==> config.mk <==
export PLATFORM = asap7
export DESIGN_NAME = pmem_arbiter_n
export DESIGN_NICKNAME = d
export VERILOG_FILES = /design/src/rtl/pmem_arbiter_n.sv
export SDC_FILE = /design/constraint.sdc
export NUM_CORES = 1
export LEC_CHECK = 0
export BUFFER_PORTS_ARGS = -buffer_cell BUFx2_ASAP7_75t_R
export CORE_AREA = 1 1 22.8 23
export CORNER = TC
export DETAILED_ROUTE_END_ITERATION = 10
export DIE_AREA = 0 0 23.8 24
export PLACE_DENSITY_LB_ADDON = 0.12
export REMOVE_ABC_BUFFERS = 1
export SYNTH_ARGS = -nofsm -noshare
export SYNTH_HDL_FRONTEND = slang
export SYNTH_SLANG_ARGS = --single-unit
==> constraint.sdc <==
# times in ps, capacitances in fF
create_clock -name clk -period 380 [get_ports clk]
set_input_delay 38 -clock clk [delete_from_list [all_inputs] [get_ports clk]]
set_output_delay 38 -clock clk [all_outputs]
set_load 2 [all_outputs]
==> src/rtl/pmem_arbiter_n.sv <==
`default_nettype none
// +--------------------------------------------------------------------------+
// | pmem_arbiter_n: N-channel cache-line memory arbiter, fixed-priority or    |
// | round-robin, with registered memory command.  Rev 1.0                     |
// +--------------------------------------------------------------------------+
module pmem_arbiter_n #(
  parameter int NUM_CH  = 2,
  parameter int ADDR_W  = 16,
  parameter int BLOCK_W = 128,
  parameter int MODE    = 0
) (
  input  logic                        clk,
  input  logic                        rst_n,
  input  logic [NUM_CH-1:0]           ch_read,
  input  logic [NUM_CH-1:0]           ch_write,
  input  logic [NUM_CH*ADDR_W-1:0]    ch_address,
  input  logic [NUM_CH*BLOCK_W-1:0]   ch_wdata,
  output logic [NUM_CH-1:0]           ch_resp,
  output logic [BLOCK_W-1:0]          ch_rdata,
  output logic                        pmem_read,
  output logic                        pmem_write,
  output logic [ADDR_W-1:0]           pmem_address,
  output logic [BLOCK_W-1:0]          pmem_wdata,
  input  logic                        pmem_resp,
  input  logic [BLOCK_W-1:0]          pmem_rdata,
  output logic                        ld_regs
);

  localparam int               PTR_W     = $clog2(NUM_CH);
  localparam logic [PTR_W-1:0] C_LAST_CH = PTR_W'(NUM_CH - 1);
  localparam logic [PTR_W:0]   C_NUM_CH  = (PTR_W+1)'(NUM_CH);

  typedef enum logic [0:0] {
    ST_IDLE = 1'b0,
    ST_BUSY = 1'b1
  } state_t;

  state_t            state;
  logic [PTR_W-1:0]  grant_q;
  logic [PTR_W-1:0]  rr_ptr;
  logic [PTR_W-1:0]  w_winner;
  logic [PTR_W-1:0]  w_next_ptr;
  logic [NUM_CH-1:0] w_req;
  logic [NUM_CH-1:0] w_grant_oh;
  logic              w_done;

  assign w_req      = ch_read | ch_write;
  assign w_done     = (state == ST_BUSY) && pmem_resp;
  assign w_grant_oh = NUM_CH'(1) << grant_q;
  assign w_next_ptr = (grant_q == C_LAST_CH) ? '0 : grant_q + 1'b1;

  generate
    if (MODE == 0) begin : g_fixed
      // Scan downward so the lowest requesting index is the last to win.
      always_comb begin
        w_winner = '0;
        for (int i = NUM_CH - 1; i >= 0; i--) begin
          if (w_req[i]) w_winner = PTR_W'(i);
        end
      end
    end else begin : g_rr
      // Offsets scanned downward: the nearest channel at or after rr_ptr wins.
      always_comb begin
        logic [PTR_W:0]   sum;
        logic [PTR_W-1:0] idx;
        sum      = '0;
        idx      = '0;
        w_winner = rr_ptr;
        for (int off = NUM_CH - 1; off >= 0; off--) begin
          sum = {1'b0, rr_ptr} + (PTR_W+1)'(off);
          if (sum >= C_NUM_CH) sum = sum - C_NUM_CH;
          idx = sum[PTR_W-1:0];
          if (w_req[idx]) w_winner = idx;
        end
      end
    end
  endgenerate

  assign ch_resp  = w_done ? w_grant_oh : '0;
  assign ch_rdata = pmem_rdata;
  assign ld_regs  = ((state == ST_IDLE) && !(|w_req)) ||
                    (w_done && !(|(w_req & ~w_grant_oh)));

  always_ff @(posedge clk or negedge rst_n) begin
    if (!rst_n) begin
      state        <= ST_IDLE;
      grant_q      <= '0;
      rr_ptr       <= '0;
      pmem_read    <= 1'b0;
      pmem_write   <= 1'b0;
      pmem_address <= '0;
      pmem_wdata   <= '0;
    end else begin
      case (state)
        ST_IDLE: begin
          if (|w_req) begin
            grant_q      <= w_winner;
            pmem_address <= ch_address[w_winner*ADDR_W +: ADDR_W];
            pmem_wdata   <= ch_wdata[w_winner*BLOCK_W +: BLOCK_W];
            pmem_write   <= ch_write[w_winner];
            pmem_read    <= ch_read[w_winner] & ~ch_write[w_winner];
            state        <= ST_BUSY;
          end
        end
        ST_BUSY: begin
          if (pmem_resp) begin
            pmem_read  <= 1'b0;
            pmem_write <= 1'b0;
            state      <= ST_IDLE;
            if (MODE == 1) rr_ptr <= w_next_ptr;
          end
        end
        default: state <= ST_IDLE;
      endcase
    end
  end

endmodule
`default_nettype wire

==> flow_metrics.env, run 1 <==
export IMPL_core_rowCount=81
export IMPL_routedWlPerCell_um=3.75
export IMPL_yosysSeqAreaShare=0.538
export IMPL_netlist_area_um2=104
export IMPL_hold_path_class="in -> reg"
export IMPL_status="finished, final reports clean"
export IMPL_ant_nets=0
export IMPL_rsz0062_at_grt="no"
export IMPL_layout_commonest_cell="BUFx2"
export IMPL_synthArstFlopShare=1.00
export IMPL_gr_total_overflow=0
export IMPL_area_growth_syn_to_layout_pct=76.5
export IMPL_cellLeakagePower_uw=0.135
export IMPL_grt_pass1_vias=9479
export IMPL_layout_common_cells="BUFx2 (1003), DFFASRHQNx1 (148), TIEHIx1 (148), INVx1 (147), OA222x2 (144)"
export IMPL_place_ws_ps=87.8
export IMPL_drt_vias_per_instance=6.29
export IMPL_drc_errors=0
export IMPL_cts_tree="built"
export IMPL_synth_compound_area_frac=0.251
export IMPL_antenna_cells=0
export IMPL_synth_comb_area_leader="compound AO/OA/AOI/OAI gates"
export IMPL_cts_resized=0
export IMPL_avgSynthCellArea_um2=0.163
export IMPL_ys_warn_count=1
export IMPL_core_area_um2=476
export IMPL_layout_nets=2073
export IMPL_clk_path_buf_depth=2
export IMPL_maxSlewHeadroom=0.360
export IMPL_syn_inst=639
export IMPL_gp_congestion=0.647
export IMPL_synth_distinct_cells=23
export IMPL_vias=11479
export IMPL_yosys_area_share_adder=0
export IMPL_die_area_um2=571
export IMPL_root_buffer="BUFx8"
export IMPL_p_per_area_nw_per_um2=9490
export IMPL_critPathRequiredTime_ps=453
export IMPL_maxSlewViolCount=0
export IMPL_start_kind="register"
export IMPL_min_period_over_period=0.881
export IMPL_port_buffers=443
export IMPL_drt_total_wl_um=6840
export IMPL_fmax_ghz=2.99
export IMPL_clock_sinks=148
export IMPL_ys_ff_latch=148
export IMPL_initial_core_util=0.219
export IMPL_ys_flop_type="DFFASRHQNx1"
export IMPL_clkTransAtPathRegs_ps=13
export IMPL_maxCapViolCount=0
export IMPL_grt_pass1_wl_um=8430
export IMPL_io_pins=700
export IMPL_post_cts_setup_buffers=0
export IMPL_grt_max_degree=64
export IMPL_dp_hpwl_um=5620
export IMPL_path_max_fanout=63
export IMPL_fin_tns_setup_ps=0
export IMPL_dr_pass1_iters=4
export IMPL_place_inst=1232
export IMPL_dieHeight_um=24
export IMPL_synth_xor_area_frac=0
export IMPL_cp_data_arrival_time_ps=408
export IMPL_cts_max_level=4
export IMPL_setup_violations=0
export IMPL_die_width_um=23.8
export IMPL_critPathCaptureType="register"
export IMPL_drt_iter0_drc=225
export IMPL_final_area_um2=184
export IMPL_path_class="reg -> reg"
export IMPL_hold_viol=0
export IMPL_stdcell_count=1825
export IMPL_max_slew_worst_pin_slew_ps=205
export IMPL_yosys_area_share_simple=0.0124
export IMPL_fin_crit_ps=335
export IMPL_setup_ws_ps=45.4
export IMPL_ir_drop_uv=5640
export IMPL_dpl_cell_area_um2=136
export IMPL_finish_utilization=0.386
export IMPL_cts_buffers=17
export IMPL_skew_ps=6.53
export IMPL_clk_latency_ps=83
export IMPL_grt_use_total=0.137
export IMPL_r2r_slack_ps=45
export IMPL_drive_gt1_frac=0.724
[synthesized netlist by cell type (2+ instances only)]
master       instances  area, µm²
BUFx2              166       12.1
DFFASRHQNx1        148       56.1
INVx1              147       6.43
OA222x2            144       25.2
BUFx12f              6       1.57
AO21x1               3      0.262
NOR2x1               3      0.262
AOI21x1              2      0.233
BUFx3                2      0.175
BUFx6f               2      0.292
NAND2x1              2      0.175
OA21x2               2      0.204
OR3x1                2      0.175
[state kept, by name, summed over array words and instances (netlist names)]
signal,count
pmem_address,16
pmem_wdata,128
grant_q,1
state,1
pmem_write,1
pmem_read,1
[worst max-delay path, cell delays in order (launching register included)]
cell	delay, ps
DFFASRHQNx1	87
INVx2	27
OR3x1	45
BUFx10	35
OA222x2	63
BUFx2	21
[what timing repair did]
| item | 4_1_cts | 5_1_grt |
|---|---|---|
| hold buffers | 256 | 305 |
| setup endpoints to repair | 0 | 0 |
| endpoints found under the hold margin | 188 | 147 |
[power breakdown]
group	switching, µW	internal [µW]
logic	265	345
registers	24.8	525
clock network	227	359
[cells by family (layout without fill, tap and decap cells)]
group / count (synthesis) / count (layout)
DFF: 148 / 148
other: 1 / 148
AOI/OAI and AO/OA: 153 / 153
and+or+nand+nor: 13 / 13
buffers and inverters: 324 / 1201
[stage by stage]
step / total power [µW] / hold slack (ps)
4_1_cts: 1680 / -22.5
2_1_floorplan: 807 / 16.8
3_3_place_gp: 1010 / 55.6
6_report: 1750 / 1.59
5_1_grt: 1810 / -4.53
3_5_place_dp: 1010 / 57.0
[per-layer routing]
metal  wire, µm  vias up  GRT usage
M1            -     4068          -
M2         1410     5870      0.156
M3         1770      976      0.136
M4         2050      445      0.235
M5         1340       98      0.174
M6          261       22     0.0503
M7            3        -          0
[path summary, 6_finish.rpt]
| kind | from | to | cells past startpoint |
|---|---|---|---|
| setup / recovery | state | pmem_address[7] | 5 |
| hold / removal | ch_wdata[241] | pmem_wdata[113] | 3 |
| setup reg to reg | state | pmem_address[7] | 5 |
| hold reg to reg | grant_q | grant_q | 1 |
| max in group asynchronous | rst_n | pmem_wdata[123] | 5 |
| min in group asynchronous | rst_n | pmem_wdata[54] | 4 |
[final cells by class]
cell class | count | area [µm²]
clock buffers | 22 | 6.27
clock inverters | 10 | 0.831
fillers | 2418 | 292
inverters | 148 | 6.49
multi-input cells | 166 | 27.5
flip-flops and latches | 148 | 56.1
well taps | 162 | 4.72
tie cells | 148 | 6.47
repair buffers | 1021 | 75.6
No activity file was read; power rests on OpenSTA's default activity.
==> run 2, diff against run 1 <==
REMOVE_ABC_BUFFERS = not set   (was 1)
clock period = 300 ps   (was 380 ps; I/O delays follow)
==> run 2 against run 1 <==
The flow now finishes with violations (hold timing, setup timing); clock skew is 1.0 ps higher; clock-buffer cell count is 2 higher; maximum frequency is 7.8% higher; first-iteration DRC count is 25% lower; routed wire length is 38% lower; critical path type unchanged.
==> flow_metrics.env, run 2 (synthesis gave the netlist of run 1 again) <==
export IMPL_layout_common_cells="BUFx2 (1008), DFFASRHQNx1 (148), TIEHIx1 (148), INVx1 (147), OA222x2 (144)"
export IMPL_drt_vias_per_instance=6.08
export IMPL_gr_total_overflow=0
export IMPL_path_max_fanout=68
export IMPL_core_rowCount=81
export IMPL_grt_max_degree=69
export IMPL_regMostFlops="pmem_wdata"
export IMPL_drt_total_wl_um=4210
export IMPL_drive_gt1_frac=0.727
export IMPL_maxCapViolCount=0
export IMPL_initial_core_util=0.219
export IMPL_setup_ws_ps=-10.5
export IMPL_cts_max_level=4
export IMPL_antenna_cells=0
export IMPL_setup_violations=16
export IMPL_cpMaxStageDelayCell="DFFASRHQNx1"
export IMPL_layout_commonest_cell="BUFx2"
export IMPL_largest_reg_flops=128
export IMPL_clock_sinks=148
export IMPL_maxSlewViolCount=0
export IMPL_fmax_ghz=3.22
export IMPL_cts_tree="built"
export IMPL_area_growth_syn_to_layout_pct=78.5
export IMPL_p_per_area_nw_per_um2=11900
export IMPL_max_slew_worst_pin_slew_ps=216
export IMPL_grt_pass1_wl_um=5740
export IMPL_dpl_cell_area_um2=137
export IMPL_routedWlPerCell_um=2.29
export IMPL_gp_congestion=0.546
export IMPL_clk_latency_ps=83
export IMPL_vias=11204
export IMPL_reg_top3="pmem_wdata: 128 flops, pmem_address: 16 flops"
export IMPL_start_kind="register"
export IMPL_drt_iter0_drc=169
export IMPL_layout_nets=2090
export IMPL_core_area_um2=476
export IMPL_die_width_um=23.8
export IMPL_ir_drop_uv=7930
export IMPL_grt_pass1_vias=9522
export IMPL_critPathCaptureType="register"
export IMPL_skew_ps=7.58
export IMPL_rsz0062_at_grt="yes"
export IMPL_fillCellCount=2435
export IMPL_fin_crit_ps=310
export IMPL_die_area_um2=571
export IMPL_maxSlewHeadroom=0.326
export IMPL_io_pins=700
export IMPL_dieHeight_um=24
export IMPL_violations="hold timing, setup timing"
export IMPL_dr_pass1_iters=5
export IMPL_status="complete, but fails checks"
export IMPL_cellLeakagePower_uw=0.139
export IMPL_hold_slack_ps=-6.23
export IMPL_clkTransAtPathRegs_ps=13
export IMPL_drc_errors=0
export IMPL_root_buffer="BUFx8"
export IMPL_dp_hpwl_um=2970
export IMPL_critPathRequiredTime_ps=362
export IMPL_hold_path_class="in -> reg"
export IMPL_port_buffers=443
export IMPL_path_class="reg -> reg"
export IMPL_clk_path_buf_depth=2
export IMPL_path_cells="BUFx3 > BUFx3 > NAND2x2 > BUFx12f > OA222x2 > BUFx2"
export IMPL_grt_use_total=0.0835
export IMPL_cp_data_arrival_time_ps=373
export IMPL_hold_viol=23
export IMPL_ant_nets=0
export IMPL_min_period_over_period=1.03
export IMPL_final_area_um2=186
export IMPL_crit_top_cell="BUFx3"
export IMPL_cts_buffers=17
export IMPL_slowest_delay_ps=69
## run 2: worst paths after layout
| kind | startpoint | endpoint | slack, ps | depth (start not counted) |
|---|---|---|---|---|
| worst max-delay path | state | pmem_wdata[36] | -10 | 6 |
| worst min-delay path | ch_wdata[200] | pmem_wdata[72] | -6 | 3 |
| worst max register to register | state | pmem_wdata[36] | -10 | 6 |
| worst min register to register | grant_q | grant_q | 65 | 1 |
| max in group asynchronous | rst_n | pmem_wdata[23] | 189 | 4 |
| min in group asynchronous | rst_n | pmem_address[13] | 9 | 4 |
## run 2: report_power, final
part / total [µW] / switching, µW / internal [µW]
clock: 758 / 285 / 473
combinational: 762 / 325 / 437
sequential: 696 / 30.8 / 665
total: 2220 / 641 / 1570
## run 2: area by class of cell
| class | instances | area [µm²] | area share |
|---|---|---|---|
| multi-input cells | 166 | 27.5 | 0.148 |
| clock buffers | 24 | 6.58 | 0.0353 |
| tie cells | 148 | 6.47 | 0.0348 |
| flip-flops and latches | 148 | 56.1 | 0.301 |
| clock inverters | 8 | 0.919 | 0.00494 |
| inverters | 148 | 6.49 | 0.0349 |
| repair buffers | 1038 | 77.3 | 0.415 |
| well taps | 162 | 4.72 | 0.0254 |
## run 2: metal layers
metal | global-route usage | up-vias | routed length, µm
M1 | - | 4102 | -
M2 | 0.146 | 5766 | 1260
M3 | 0.133 | 791 | 1810
M4 | 0.0609 | 463 | 574
M5 | 0.0772 | 78 | 508
M6 | 0.0118 | 4 | 58
M7 | 0 | - | 0
## run 2: metrics by stage
stage,utilization,setup TNS (ps),total power [µW],cells,setup slack [ps]
after floorplan,-,0,1070,786,71.4
after global placement,0.287,0,1270,1238,33.3
after detailed placement,0.287,0,1270,1238,37.2
after CTS,0.343,0,2140,1532,0.857
after global routing,0.391,-28.6,2290,1842,-10.3
final,0.391,-135,2220,1842,-10.5
## run 2: what timing repair did
item	CTS	global route
setup endpoints to repair	2	7
hold buffers	258	308
resized for setup	2	1
hold endpoints to repair	192	147
setup buffers	4	2
pin swaps	0	1
## run 2: critical path, delay by kind of cell (launching register included)
kind	cells	cell delay, ps
and+or+nand+nor	1	17
DFF	1	69
AOI/OAI and AO/OA	1	64
buffers and inverters	4	91
==> run 3, diff against run 2 <==
MAX_ROUTING_LAYER = M5   (was not set)
==> run 3 against run 2 <==
The run ends with hold timing unresolved; hold slack worse by 21 ps; sequential power about the same; combinational power about the same; via count up 0.29%; clock-buffer cell count up 2; cell area up 0.52%; clock power about the same; power about the same; final cell count up 0.81%; non-clock buffer count up 16; sequential share of layout area down 0.16 points; critical endpoint is now ld_regs; largest cell class unchanged; largest power group unchanged.
==> flow_metrics.env, run 3 (synthesis gave the netlist of run 1 again) <==
export IMPL_finish_utilization=0.393
export IMPL_area_growth_syn_to_layout_pct=79.5
export IMPL_cts_tree="built"
export IMPL_fmax_ghz=3.41
export IMPL_place_ws_ps=36.6
export IMPL_skew_ps=6.87
export IMPL_grt_pass1_vias=9630
export IMPL_cp_data_arrival_time_ps=263
export IMPL_maxSlewHeadroom=0.531
export IMPL_drc_errors=0
export IMPL_ir_drop_uv=6330
export IMPL_clk_latency_ps=80
export IMPL_cts_buffers=17
export IMPL_hold_slack_ps=-27.2
export IMPL_critPathCaptureType="primary output"
export IMPL_layout_common_cells="BUFx2 (1012), DFFASRHQNx1 (148), TIEHIx1 (148), INVx1 (147), OA222x2 (144)"
export IMPL_p_clk_frac=0.341
export IMPL_drive_gt1_frac=0.729
export IMPL_grt_pass1_wl_um=5830
export IMPL_switching_share=0.283
export IMPL_layout_commonest_cell="BUFx2"
export IMPL_max_slew_worst_pin_slew_ps=150
export IMPL_path_max_fanout=4
export IMPL_path_class="reg -> out"
export IMPL_drt_iter0_drc=187
export IMPL_gr_total_overflow=0
export IMPL_power_frac_comb=0.345
export IMPL_path_buf_inv=2
export IMPL_die_area_um2=571
export IMPL_clock_sinks=148
export IMPL_clk_path_buf_depth=2
export IMPL_reg_top3="pmem_wdata: 128 flops, pmem_address: 16 flops"
export IMPL_maxSlewViolCount=0
export IMPL_seqPwrFrac=0.314
export IMPL_cts_max_level=4
export IMPL_grt_use_total=0.111
export IMPL_drt_total_wl_um=4250
export IMPL_dr_pass1_iters=3
export IMPL_root_buffer="BUFx8"
export IMPL_slowest_delay_ps=72
export IMPL_cp_top_family="flip-flops"
export IMPL_setup_violations=0
export IMPL_ant_nets=0
export IMPL_setup_ws_ps=6.74
export IMPL_dieHeight_um=24
export IMPL_cpMaxStageDelayCell="DFFASRHQNx1"
export IMPL_path_cells="INVx2 > AND3x1 > OA21x2 > AO21x1 > BUFx3"
export IMPL_hold_path_class="in -> reg"
export IMPL_cellLeakagePower_uw=0.140
export IMPL_layout_nets=2106
export IMPL_regMostFlops="pmem_wdata"
export IMPL_total_power_uw=2220
export IMPL_port_buffers=443
export IMPL_violations="hold timing"
export IMPL_internal_power_uw=1590
export IMPL_p_switching_uw=627
export IMPL_wl_m2_um=1380
export IMPL_core_rowCount=81
export IMPL_dr_wl_m3_um=1810
export IMPL_vias=11236
export IMPL_core_area_um2=476
export IMPL_wl_m4_um=562
export IMPL_drt_vias_per_instance=6.05
export IMPL_start_kind="register"
export IMPL_status="complete, but fails checks"
export IMPL_grt_max_degree=53
export IMPL_rsz0062_at_grt="yes"
export IMPL_antenna_cells=0
export IMPL_p_per_area_nw_per_um2=11900
export IMPL_gp_congestion=0.590
export IMPL_initial_core_util=0.219
export IMPL_hold_viol=51
export IMPL_critPathRequiredTime_ps=270
export IMPL_largest_reg_flops=128
export IMPL_fin_crit_ps=293
export IMPL_maxCapViolCount=0
export IMPL_highest_layer="M5"
export IMPL_die_width_um=23.8
export IMPL_dp_hpwl_um=3100
export IMPL_routedWlPerCell_um=2.29
export IMPL_clkTransAtPathRegs_ps=13
export IMPL_min_period_over_period=0.978
export IMPL_io_pins=700
[run 3: cell type report]
| type | instances | area, µm² |
|---|---|---|
| repair buffers | 1054 | 78.5 |
| multi-input cells | 166 | 27.5 |
| clock inverters | 5 | 0.408 |
| clock buffers | 26 | 6.90 |
| tie cells | 148 | 6.47 |
| well taps | 162 | 4.72 |
| flip-flops and latches | 148 | 56.1 |
| inverters | 148 | 6.49 |
| fillers | 2482 | 289 |
[run 3: what timing repair did]
action | 4_1_cts | 5_1_grt
setup buffers | 7 | 2
hold buffers | 258 | 312
endpoints found under the hold margin | 195 | 149
endpoints found under the setup margin | 2 | 1
resized for setup | 1 | 0
pin swaps | 2 | 1
[run 3: path summary, 6_finish.rpt]
check                              start         endpoint  slack [ps]  cells after the start
min reg2reg                      grant_q          grant_q          64                      1
min in group asynchronous          rst_n  pmem_wdata[110]          15                      4
max in group asynchronous          rst_n  pmem_wdata[100]         176                      5
min                        ch_wdata[149]   pmem_wdata[21]         -27                      2
max                                state          ld_regs           7                      5
max reg2reg                        state   pmem_wdata[50]           9                      6
[run 3: worst reg2reg max path: cells and delay by family, from the launching register on]
| family | cells | stage delay [ps] |
|---|---|---|
| buffers and inverters | 4 | 114 |
| DFF | 1 | 72 |
| AOI/OAI and AO/OA | 1 | 45 |
| and+or+nand+nor | 1 | 40 |
[run 3: layer usage]
layer  global-route usage  vias up
M5                 0.0715        0
M7                      -        -
M3                  0.138      753
M6                      -        0
M2                  0.158     5834
M1                      -     4133
M4                 0.0617      516
[run 3: metrics by stage]
step / setup TNS (ps) / cells / instance area (µm²)
floorplan: 0 / 786 / 111
global placement: 0 / 1247 / 137
detailed placement: 0 / 1247 / 137
CTS: 0 / 1543 / 164
global route: -43.5 / 1857 / 187
finish: 0 / 1857 / 187
[run 3: power groups by stage]
stage	sequential [µW]	clock, µW	combinational, µW
2_1_floorplan	702	0	371
3_3_place_gp	706	0	570
3_5_place_dp	707	0	569
4_1_cts	696	772	675
5_1_grt	701	795	804
6_report	696	757	765
